<file path="config.mk">
export PLATFORM = ihp-sg13g2
export DESIGN_NAME = alu_pipe
export DESIGN_NICKNAME = d
export VERILOG_FILES = /design/src/rtl/alu_pkg.sv /design/src/rtl/alu_mul_seq.sv /design/src/rtl/alu_pipe.sv
export SDC_FILE = /design/constraint.sdc
export NUM_CORES = 1
export LEC_CHECK = 0
export BUFFER_PORTS_ARGS = -buffer_cell sg13g2_buf_2
export CAP_MARGIN = 5
export CORE_MARGIN = 17
export CORE_UTILIZATION = 60
export DETAILED_ROUTE_END_ITERATION = 12
export PLACE_DENSITY = 0.83
export SYNTH_ARGS = -nofsm -noshare
export SYNTH_HDL_FRONTEND = slang
export SYNTH_SLANG_ARGS = --single-unit
</file>
<file path="constraint.sdc">
create_clock -name clock -period 6.1 [get_ports clock]
set_input_delay 0.305 -clock clock [delete_from_list [all_inputs] [get_ports clock]]
set_output_delay 0.305 -clock clock [all_outputs]
set_load 0.01 [all_outputs]
</file>
<file path="src/rtl/alu_pkg.sv">
// alu_pkg: opcodes, FSM states and default width shared by alu_pipe and alu_mul_seq
package alu_pkg;
  localparam int ALU_WIDTH_DEF = 16;
  localparam logic [2:0] ALU_PASS = 3'd0;
  localparam logic [2:0] ALU_ADD  = 3'd1;
  localparam logic [2:0] ALU_SUB  = 3'd2;
  localparam logic [2:0] ALU_MUL  = 3'd3;
  localparam logic [2:0] ALU_AND  = 3'd4;
  localparam logic [2:0] ALU_OR   = 3'd5;
  localparam logic [2:0] ALU_XOR  = 3'd6;
  localparam logic [2:0] ALU_SHL  = 3'd7;
  typedef enum logic [1:0] {IDLE, MUL_RUN, MUL_HOLD} alu_state_t;
endpackage

</file>
<file path="src/rtl/alu_mul_seq.sv">
// alu_mul_seq: iterative shift-add multiplier, one multiplier bit per cycle, result held while stalled
module alu_mul_seq #(
  parameter int WIDTH = 16
) (
  input  logic               clock,
  input  logic               reset,
  input  logic               start,
  input  logic               stall,
  input  logic [WIDTH-1:0]   a,
  input  logic [WIDTH-1:0]   b,
  output logic               done,
  output logic [2*WIDTH-1:0] prod
);
  localparam int CW = $clog2(WIDTH);
  logic run, hold, last;
  logic [CW-1:0] cnt;
  logic [2*WIDTH-1:0] acc, a_sh, acc_nx;
  logic [WIDTH-1:0] b_sh;
  always_comb begin
    acc_nx = acc + (b_sh[0] ? a_sh : '0);
    last = run && cnt == CW'(WIDTH - 1);
    done = last || hold;
    prod = hold ? acc : acc_nx;
  end
  always_ff @(posedge clock)
    if (reset) begin
      run <= 1'b0;
      hold <= 1'b0;
      cnt <= '0;
      acc <= '0;
      a_sh <= '0;
      b_sh <= '0;
    end else if (start) begin
      run <= 1'b1;
      hold <= 1'b0;
      cnt <= '0;
      acc <= '0;
      a_sh <= {{WIDTH{1'b0}}, a};
      b_sh <= b;
    end else if (run) begin
      acc <= acc_nx;
      a_sh <= a_sh << 1;
      b_sh <= b_sh >> 1;
      cnt <= cnt + CW'(1);
      run <= !last;
      hold <= last && stall;
    end else if (hold && !stall) begin
      hold <= 1'b0;
    end
endmodule

</file>
<file path="src/rtl/alu_pipe.sv">
// alu_pipe: valid/ready WIDTH-bit ALU with iterative MUL; define ALU_SAT_EN for saturating ADD/SUB/MUL
module alu_pipe
  import alu_pkg::*;
#(
  parameter int WIDTH = ALU_WIDTH_DEF
) (
  input  logic             clock,
  input  logic             reset,
  input  logic             in_valid,
  output logic             in_ready,
  input  logic [WIDTH-1:0] in1,
  input  logic [WIDTH-1:0] in2,
  input  logic [2:0]       alu_op,
  output logic             out_valid,
  input  logic             out_ready,
  output logic [WIDTH-1:0] out,
  output logic             z,
  output logic             n,
  output logic             c,
  output logic             v,
  output logic             busy
);
  localparam int SHW = $clog2(WIDTH);
  alu_state_t state, state_nx;
  logic out_free, accept, mul_start, mul_done, load, mul_c, c_nx, v_nx;
  logic [2*WIDTH-1:0] prod;
  logic [WIDTH:0] sum, diff, shl;
  logic [WIDTH-1:0] raw, res;
  alu_mul_seq #(.WIDTH(WIDTH)) u_mul (
    .clock(clock),
    .reset(reset),
    .start(mul_start),
    .stall(!out_free),
    .a(in1),
    .b(in2),
    .done(mul_done),
    .prod(prod)
  );
  always_comb begin
    out_free = !out_valid || out_ready;
    busy = state != IDLE;
    in_ready = !busy && out_free;
    accept = in_valid && in_ready;
    mul_start = accept && alu_op == ALU_MUL;
    load = (accept && alu_op != ALU_MUL) || (busy && mul_done && out_free);
    sum = {1'b0, in1} + {1'b0, in2};
    diff = {1'b0, in1} - {1'b0, in2};
    shl = {1'b0, in1} << in2[SHW-1:0];
    mul_c = |prod[2*WIDTH-1:WIDTH];
    c_nx = busy ? mul_c : alu_op == ALU_ADD ? sum[WIDTH] : alu_op == ALU_SUB ? diff[WIDTH] :
           alu_op == ALU_SHL ? shl[WIDTH] : 1'b0;
    v_nx = busy ? 1'b0 :
           alu_op == ALU_ADD ? (in1[WIDTH-1] == in2[WIDTH-1]) && (sum[WIDTH-1] != in1[WIDTH-1]) :
           alu_op == ALU_SUB ? (in1[WIDTH-1] != in2[WIDTH-1]) && (diff[WIDTH-1] != in1[WIDTH-1]) : 1'b0;
    raw = busy ? prod[WIDTH-1:0] : alu_op == ALU_ADD ? sum[WIDTH-1:0] : alu_op == ALU_SUB ? diff[WIDTH-1:0] :
          alu_op == ALU_AND ? in1 & in2 : alu_op == ALU_OR ? in1 | in2 : alu_op == ALU_XOR ? in1 ^ in2 :
          alu_op == ALU_SHL ? shl[WIDTH-1:0] : in1;
`ifdef ALU_SAT_EN
    res = busy ? (c_nx ? '1 : raw) : alu_op == ALU_ADD && c_nx ? '1 : alu_op == ALU_SUB && c_nx ? '0 : raw;
`else
    res = raw;
`endif
    state_nx = state == IDLE ? (mul_start ? MUL_RUN : IDLE) :
               state == MUL_RUN ? (mul_done ? (out_free ? IDLE : MUL_HOLD) : MUL_RUN) :
               out_free ? IDLE : MUL_HOLD;
  end
  always_ff @(posedge clock)
    state <= reset ? IDLE : state_nx;
  always_ff @(posedge clock)
    if (reset) begin
      out_valid <= 1'b0;
      out <= '0;
      {z, n, c, v} <= 4'b0;
    end else if (load) begin
      out_valid <= 1'b1;
      out <= res;
      z <= res == '0;
      n <= res[WIDTH-1];
      c <= c_nx;
      v <= v_nx;
    end else if (out_ready) begin
      out_valid <= 1'b0;
    end
endmodule

</file>
==> impl_metrics.ini, run 1 <==
[run_status]
outcome = complete, but fails checks
violations = max-fanout violations

[sta]
report.final.slew_viol_count = 0
worst_pin_slew_ns = 0.460
fin_skew_ns = 0.00617
min_period_ns = 3.13
post-route-period-util_pct = 51.3
worst_slack_ns = 2.97
hold_viol_final = 0
drv_fanout = 1
rsz0062_at_grt = false
setup_violations = 0
slew-limit-headroom_pct = 81.6
setup_tns_ns = 0
fmax_ghz = 0.319

[clock_network]
cts.htree.levels = 4
cts_buffers = 17
cts_resized = 0
clkTransAtPathRegs_ns = 0.03
clock-root-buffer = buf_8
cts.sinks = 108
hold_buffers = 0
cts_setup_buffers = 0
insertion_delay_ns = 0.30
cts_buffer_depth = 2
cts_tree = done

[die]
die_h_um = 226
die-area_mm2 = 0.0512
rows = 50
io_pins = 62
start_util_pct = 61.1
core_area_mm2 = 0.0363
fp.dieW_um = 226
nWellTaps = 0

[global_route]
grt_pass1_vias = 12200
overflow = 0
grt_util_all_layers_pct = 12.7
antenna_found_initial = 0
grt_max_degree = 17
grt_pass1_wl_um = 78200

[flow_run]
drv_cap = 0

[critical_path]
critPathLaunchType = register
r2r_start = u_mul.b_sh[0]
worstPathRequired_ns = 6.28
reg2reg_slack_ns = 2.97
r2r_cells = 17
cp_slowest_stage_delay_ns = 0.30
r2r-end = c
cp_top_family = simple AND/OR/NAND/NOR gates
path_cells = buf_1 > buf_1 > buf_1 > buf_1 > buf_1 > buf_1 > nand2_1 > xnor2_1 > nand3_1 > a21oi_2 > a221oi_1 > nor4_2 > or3_1 > nand3_1 > nor4_2 > a21oi_1 > nand2b_1
endpoint_kind = register
slowest_stage = nor4_2
cp_max_fo = 8
path_buf_inv = 6
worstPathArrival_ns = 3.31
worst-setup-path-type = reg -> reg
path_common_cell = buf_1

[placed_design]
placement.io_buffers = 61
place_ws_ns = 3.04
finalWeightedCongestion = 0.543
dp_hpwl_um = 40300
dp_cells = 1939

[synth]
synth.avg_cell_area_um2 = 12.0
ys.flop_type = dfrbpq_1
ys_ff_latch = 108
ys_warn_count = 1
synth_seq_area_share_pct = 23.8
synth_cell_types = 41
syn-cell-area_mm2 = 0.0222
postSynthCellCount = 1846

[layout]
antennaDiodeCount = 0
drive_gt1_share_pct = 4.95
layout.nets = 1997
fin_util_pct = 63.8
stdcell_count = 1960
area_growth_pct = 4.31

[power]
leakage_nw = 909
ir_drop_uv = 2040
power.density_mw_per_mm2 = 81.5
power_mw = 1.89

[worst_hold_path]
whs_path_depth = 2
hold_end = u_mul.a_sh[15]
hp-start = reset
hold_path.class = in -> reg

[detailed_routing]
detail-route-antenna-nets = 0
wl_per_cell_um = 25.4
drtIter0Drc = 1085
vias = 13200
totalWireLength_um = 49700
drtPass1Iterations = 5
drcViolationCount = 0
vias_per_cell = 6.73
==> kinds of logic (layout without fill, tap and decap cells) <==
group / after synthesis / count (layout) / share of synthesized area, %
and+or+nand+nor: 794 / 794 / 30.6
AOI/OAI and AO/OA: 501 / 501 / 22.7
buffers and inverters: 300 / 307 / 12.1
DFF: 108 / 108 / 23.8
xor gates and xnor gates: 105 / 105 / 6.87
muxes: 37 / 37 / 3.84
other: 1 / 108 / 0.0327
==> layer usage <==
layer / routed length [um] / up-vias / GRT usage, %
Metal1: - / 6475 / -
Metal4: 5690 / 13 / 1.13
Metal5: 113 / - / 0
Metal3: 20200 / 830 / 18.2
Metal2: 23700 / 5879 / 33.2
==> stage by stage <==
stage               area (um^2)  hold WS, ns
floorplan                 23000        0.275
global placement          22400        0.285
detailed placement        22400        0.286
CTS                       23100        0.182
global route              23100        0.182
finish                    23100        0.209
==> flip-flops by register name (all words and copies together) (netlist names) <==
signal / flops
out: 16
v: 1
state: 2
c: 1
u_mul.hold: 1
out_valid: 1
u_mul.run: 1
u_mul.b_sh: 16
z: 1
u_mul.cnt: 4
u_mul.a_sh: 32
u_mul.acc: 32
==> worst max path at each step <==
stage,cells past startpoint,slack [ns],endpoint,startpoint
final,17,2.97,c,u_mul.b_sh[0]
after global routing,17,2.76,c,u_mul.b_sh[0]
after CTS,17,3.04,c,u_mul.b_sh[0]
after detailed placement,17,3.04,c,u_mul.b_sh[0]
after global placement,17,3.16,c,u_mul.b_sh[0]
after floorplan,17,3.90,c,u_mul.a_sh[17]
==> synthesized netlist by cell type, types with 43 or more instances <==
cell        n  area share [%]
nor2_1    256             8.4
a22oi_1    57             2.8
nor3_1     50             2.0
xnor2_1    61             4.0
dfrbpq_1  108              24
nand2_1   149             4.9
buf_1     153             5.0
inv_1      56             1.4
buf_2      52             2.1
a221oi_1   43             2.8
nand3_1    69             2.8
xor2_1     44             2.9
o21ai_1   151             6.2
a21oi_1   207             8.5
nor2b_1    44             1.8
and2_1     80             3.3
==> layout make-up <==
class,instances,area [um^2]
Sequential cell,108,5290
Timing Repair Buffer,228,1770
Clock buffer,17,749
Inverter,58,319
Fill cell,2018,13100
Multi-Input combinational cell,1437,14200
Clock inverter,4,21.8
Tie cell,108,784
==> cell usage in the layout (no fill, tap or decap), types with 20 or more instances in the layout <==
master | Yosys | routed
nor4_1 | 20 | 20
nand2_1 | 149 | 149
buf_1 | 153 | 167
nor2b_1 | 44 | 44
a221oi_1 | 43 | 43
xnor2_1 | 61 | 61
a21oi_1 | 207 | 207
nor3_1 | 50 | 50
o21ai_1 | 151 | 151
a21o_1 | 38 | 38
a22oi_1 | 57 | 57
nand3_1 | 69 | 69
mux2_1 | 28 | 28
inv_1 | 56 | 60
buf_2 | 52 | 61
tiehi | 1 | 108
and2_1 | 80 | 80
dfrbpq_1 | 108 | 108
nor2_1 | 256 | 256
nand2b_1 | 36 | 36
xor2_1 | 44 | 44
==> worst reg2reg max path: stages (launching register included) <==
cell and delay (ns):
dfrbpq_1 0.24, buf_1 0.20, buf_1 0.19, buf_1 0.18, buf_1 0.18, buf_1 0.19
buf_1 0.19, nand2_1 0.13, xnor2_1 0.13, nand3_1 0.21, a21oi_2 0.14, a221oi_1 0.13
nor4_2 0.30, or3_1 0.17, nand3_1 0.10, nor4_2 0.16, a21oi_1 0.09, nand2b_1 0.09
==> power by group <==
part | switching [mW] | total, mW | internal (mW)
clock network | 0.205 | 0.600 | 0.395
registers | 0.00806 | 0.987 | 0.979
logic | 0.189 | 0.298 | 0.108
No activity file was read; power rests on OpenSTA's default activity.
==> run 2, diff against run 1 <==
==> constraint.sdc (replaced) <==
create_clock -name clock -period 3 [get_ports clock]
set_input_delay 0.15 -clock clock [delete_from_list [all_inputs] [get_ports clock]]
set_output_delay 0.15 -clock clock [all_outputs]
set_load 0.01 [all_outputs]
==> impl_metrics.ini, run 2 (synthesis results as in run 1) <==
[run_status]
outcome = complete, but fails checks
violations = max-fanout violations

[die]
start_util_pct = 61.1
nWellTaps = 0
rows = 50
die-area_mm2 = 0.0512
io_pins = 62
core_area_mm2 = 0.0363
fp.dieW_um = 226
die_h_um = 226

[placed_design]
place_ws_ns = 0.235
finalWeightedCongestion = 0.569
placed_area_mm2 = 0.0225
placement.io_buffers = 61
dp_hpwl_um = 39800

[clock_network]
clkTransAtPathRegs_ns = 0.03
cts_buffer_depth = 2
cts.htree.levels = 4
cts_buffers = 17
cts_resized = 0
insertion_delay_ns = 0.30
clock-root-buffer = buf_8
cts.sinks = 108
cts_tree = done

[sta]
rsz0062_at_grt = false
fin_skew_ns = 0.00802
worst_slack_ns = 0.199
drv_fanout = 1
hold_viol_final = 0
post-route-period-util_pct = 93.4
min_period_ns = 2.80
slew-limit-headroom_pct = 82.0
setup_violations = 0
fmax_ghz = 0.357
setup_tns_ns = 0
report.final.slew_viol_count = 0
worst_pin_slew_ns = 0.453

[flow_run]
drv_cap = 0

[layout]
fin_util_pct = 64.1
reg_top3 = u_mul.a_sh: 32 flops, u_mul.acc: 32 flops
layout.nets = 2012
layout_common_cells = nor2_1 (256), a21oi_1 (207), buf_1 (178)
drive_gt1_share_pct = 5.11
stdcell_area_mm2 = 0.0233
antennaDiodeCount = 0
layout_commonest_cell = nor2_1
area_growth_pct = 4.86

[critical_path]
endpoint_kind = register
slowest_stage = a221oi_1
r2r-end = u_mul.acc[30]
r2r_cells = 16
cp_max_fo = 8
path_cells = buf_1 > buf_1 > buf_1 > buf_1 > nand2_1 > xnor2_1 > and3_1 > and4_1 > o21ai_1 > nand4_1 > a221oi_1 > and2_1 > a21o_1 > xor2_1 > or3_1 > a21oi_1
critPathLaunchType = register
cp_slowest_stage_delay_ns = 0.25
worstPathArrival_ns = 2.97
reg2reg_slack_ns = 0.20
worst-setup-path-type = reg -> reg
path_common_cell = buf_1
worstPathRequired_ns = 3.17
r2r_start = u_mul.b_sh[0]

[worst_hold_path]
hold_end = u_mul.b_sh[15]
whs_path_depth = 3
hold_path.class = in -> reg
hp-start = in2[15]

[detailed_routing]
detail-route-antenna-nets = 0
drtIter0Drc = 1039
vias_per_cell = 6.77
wl_per_cell_um = 25.1
totalWireLength_um = 49500
drtPass1Iterations = 4
drcViolationCount = 0
vias = 13400

[global_route]
grt_max_degree = 17
grt_util_all_layers_pct = 12.7
grt_pass1_vias = 12400
antenna_found_initial = 0
grt_pass1_wl_um = 78700
overflow = 0

[power]
power.density_mw_per_mm2 = 166
power_mw = 3.85
leakage_nw = 912
ir_drop_uv = 4730
==> run 2: area by class of cell <==
class / instances / area (um^2)
multi-input cells: 1437 / 14200
fillers: 1966 / 13000
flip-flops and latches: 108 / 5290
repair buffers: 243 / 1890
tie cells: 108 / 784
clock buffers: 17 / 749
inverters: 58 / 319
clock inverters: 4 / 21.8
==> run 2: how the worst max path moves through the flow <==
stage	start	to	slack, ns	depth (start not counted)
6_report	u_mul.b_sh[0]	u_mul.acc[30]	0.20	16
3_5_place_dp	u_mul.b_sh[0]	u_mul.acc[30]	0.23	16
5_1_grt	u_mul.b_sh[0]	u_mul.acc[30]	0.0006	16
3_3_place_gp	u_mul.b_sh[0]	c	0.34	15
2_1_floorplan	u_mul.a_sh[17]	c	0.80	17
4_1_cts	u_mul.b_sh[0]	u_mul.acc[30]	0.18	16
==> run 2: routing by layer <==
| metal | track usage (%) | up-vias | wire [um] |
|---|---|---|---|
| Metal1 | - | 6500 | - |
| Metal2 | 33.1 | 5993 | 23600 |
| Metal3 | 18.8 | 866 | 20700 |
| Metal4 | 0.545 | 12 | 5180 |
| Metal5 | 0 | - | 45 |
==> run 2: timing repair <==
action,CTS,global route
hold buffers,0,0
setup endpoints to repair,0,2
setup buffers,0,3
==> run 2: per-stage QoR <==
step                      cells  hold WS [ns]
final                      1975        0.0520
after global routing       1975        0.0412
after CTS                  1972        0.0241
after detailed placement   1951         0.297
after global placement     1951         0.286
after floorplan            1953         0.275
==> run 2: critical path, delay by kind of cell (launching register included) <==
kind | cells | cell delay, ns
simple gates | 6 | 0.92
compound gates | 4 | 0.59
flops | 1 | 0.22
xor+xnor | 2 | 0.25
buf+inv | 4 | 0.71
==> run 2: where the power goes <==
part	switching, mW	internal (mW)
Combinational	0.386	0.223
Clock	0.431	0.803
Sequential	0.0171	1.99
Total	0.834	3.02
==> run 3, diff against run 2 <==
==> constraint.sdc (replaced) <==
create_clock -name clock -period 3 [get_ports clock]
set_input_delay 0.3 -clock clock [delete_from_list [all_inputs] [get_ports clock]]
set_output_delay 0.3 -clock clock [all_outputs]
set_load 0.01 [all_outputs]
==> impl_metrics.ini, run 3 (synthesis results as in run 1) <==
[run_status]
outcome = complete, but fails checks
violations = max-fanout violations

[sta]
report.final.slew_viol_count = 0
rsz0062_at_grt = false
post-route-period-util_pct = 91.4
holdWs_ns = 0.206
fin_skew_ns = 0.0128
setup_tns_ns = 0
worst_pin_slew_ns = 0.441
setup_violations = 0
fmax_ghz = 0.365
hold_viol_final = 0
worst_slack_ns = 0.259
min_period_ns = 2.74
drv_fanout = 1
slew-limit-headroom_pct = 82.4

[die]
io_pins = 62
die_h_um = 226
fp.dieW_um = 226
start_util_pct = 61.1
core_area_mm2 = 0.0363
die-area_mm2 = 0.0512
nWellTaps = 0
rows = 50

[critical_path]
endpoint_kind = register
cp_slowest_stage_delay_ns = 0.26
path_common_cell = nor4_1
cp_top_family = simple AND/OR/NAND/NOR gates
path_cells = buf_1 > buf_1 > a21oi_1 > nor4_1 > and3_1 > nor3_1 > nor4_1 > xnor2_1 > a22oi_1 > nand3b_1 > nor4_1 > nand4_1 > nor4_1 > a21o_1
slowest_stage = dfrbpq_1
critPathLaunchType = register
cp_max_fo = 8
worstPathArrival_ns = 2.93
path_buf_inv = 2
worstPathRequired_ns = 3.19
worst-setup-path-type = reg -> reg

[global_route]
grt_pass1_vias = 12500
antenna_found_initial = 0
grt_max_degree = 17
overflow = 0
grt_util_all_layers_pct = 13.0
grt_pass1_wl_um = 80400

[detailed_routing]
wl_metal2_um = 24200
vias = 13500
totalWireLength_um = 51100
wl_metal4_um = 5490
detail-route-antenna-nets = 0
wl_metal3_um = 21300
drtIter0Drc = 1161
wl_per_cell_um = 25.8
drcViolationCount = 0
drtPass1Iterations = 5
vias_per_cell = 6.81

[placed_design]
placement.io_buffers = 61
dp_cells = 1956
dp_hpwl_um = 41100
place_ws_ns = 0.243
placed_area_mm2 = 0.0225
finalWeightedCongestion = 0.606

[layout]
area_growth_pct = 4.96
layout_commonest_cell = nor2_1
reg_top3 = u_mul.a_sh: 32 flops, u_mul.acc: 32 flops
n_fill_cell = 1979
antennaDiodeCount = 0
fin_util_pct = 64.2
stdcell_area_mm2 = 0.0233
stdcell_count = 1979
layout_common_cells = nor2_1 (256), a21oi_1 (207), buf_1 (183)
layout.nets = 2016
drive_gt1_share_pct = 5.05

[clock_network]
cts_resized = 0
cts.sinks = 108
cts_tree = done
insertion_delay_ns = 0.31
cts_setup_buffers = 0
cts_buffers = 17
clock-root-buffer = buf_8
hold_buffers = 0
cts.htree.levels = 4
cts_buffer_depth = 2
clkTransAtPathRegs_ns = 0.03

[flow_run]
drv_cap = 0

[power]
leakage_nw = 906
power_mw = 3.87
ir_drop_uv = 3630
power.density_mw_per_mm2 = 166

[worst_hold_path]
hold_path.class = in -> reg
## run 3: changes by cell type in the layout (fill, tap and decap cells not counted)
| cell | before | now |
|---|---|---|
| buf_1 | 178 | 183 |
| buf_4 | 1 | 0 |
## run 3: worst reg2reg max path, delay by kind of cell (launching register included)
kind / cells / stage delay [ns]
AND/OR/NAND/NOR: 8 / 1.36
flip-flops: 1 / 0.26
XOR/XNOR: 1 / 0.16
AO/OA/AOI/OAI: 3 / 0.49
buffers and inverters: 2 / 0.37
## run 3: report_power, final
part | total [mW] | switching [mW] | internal [mW]
Sequential | 2.01 | 0.0171 | 1.99
Clock | 1.24 | 0.439 | 0.803
Combinational | 0.618 | 0.394 | 0.223
## run 3: final timing paths
kind                      start        end  slack (ns)  cells after the start
setup / recovery  u_mul.b_sh[0]          z        0.26                     14
hold reg to reg         out[14]    out[14]        0.30                      2
hold / removal            reset  out_valid        0.21                      2
setup reg to reg  u_mul.b_sh[0]          z        0.26                     14
## run 3: area by class of cell
cell class | count | area (um^2) | area share, %
Multi-Input combinational cell | 1437 | 14200 | 61.0
Sequential cell | 108 | 5290 | 22.7
Timing Repair Buffer | 247 | 1910 | 8.20
Tie cell | 108 | 784 | 3.37
Clock buffer | 17 | 749 | 3.22
Inverter | 58 | 319 | 1.37
Clock inverter | 4 | 21.8 | 0.0935
## run 3: metal layers
| metal | share of wire [%] | track usage, % | up-vias |
|---|---|---|---|
| Metal5 | 0.20 | 0 | - |
| Metal2 | 47 | 33.3 | 6076 |
| Metal4 | 11 | 1.28 | 21 |
| Metal3 | 42 | 19.2 | 876 |
| Metal1 | - | - | 6500 |
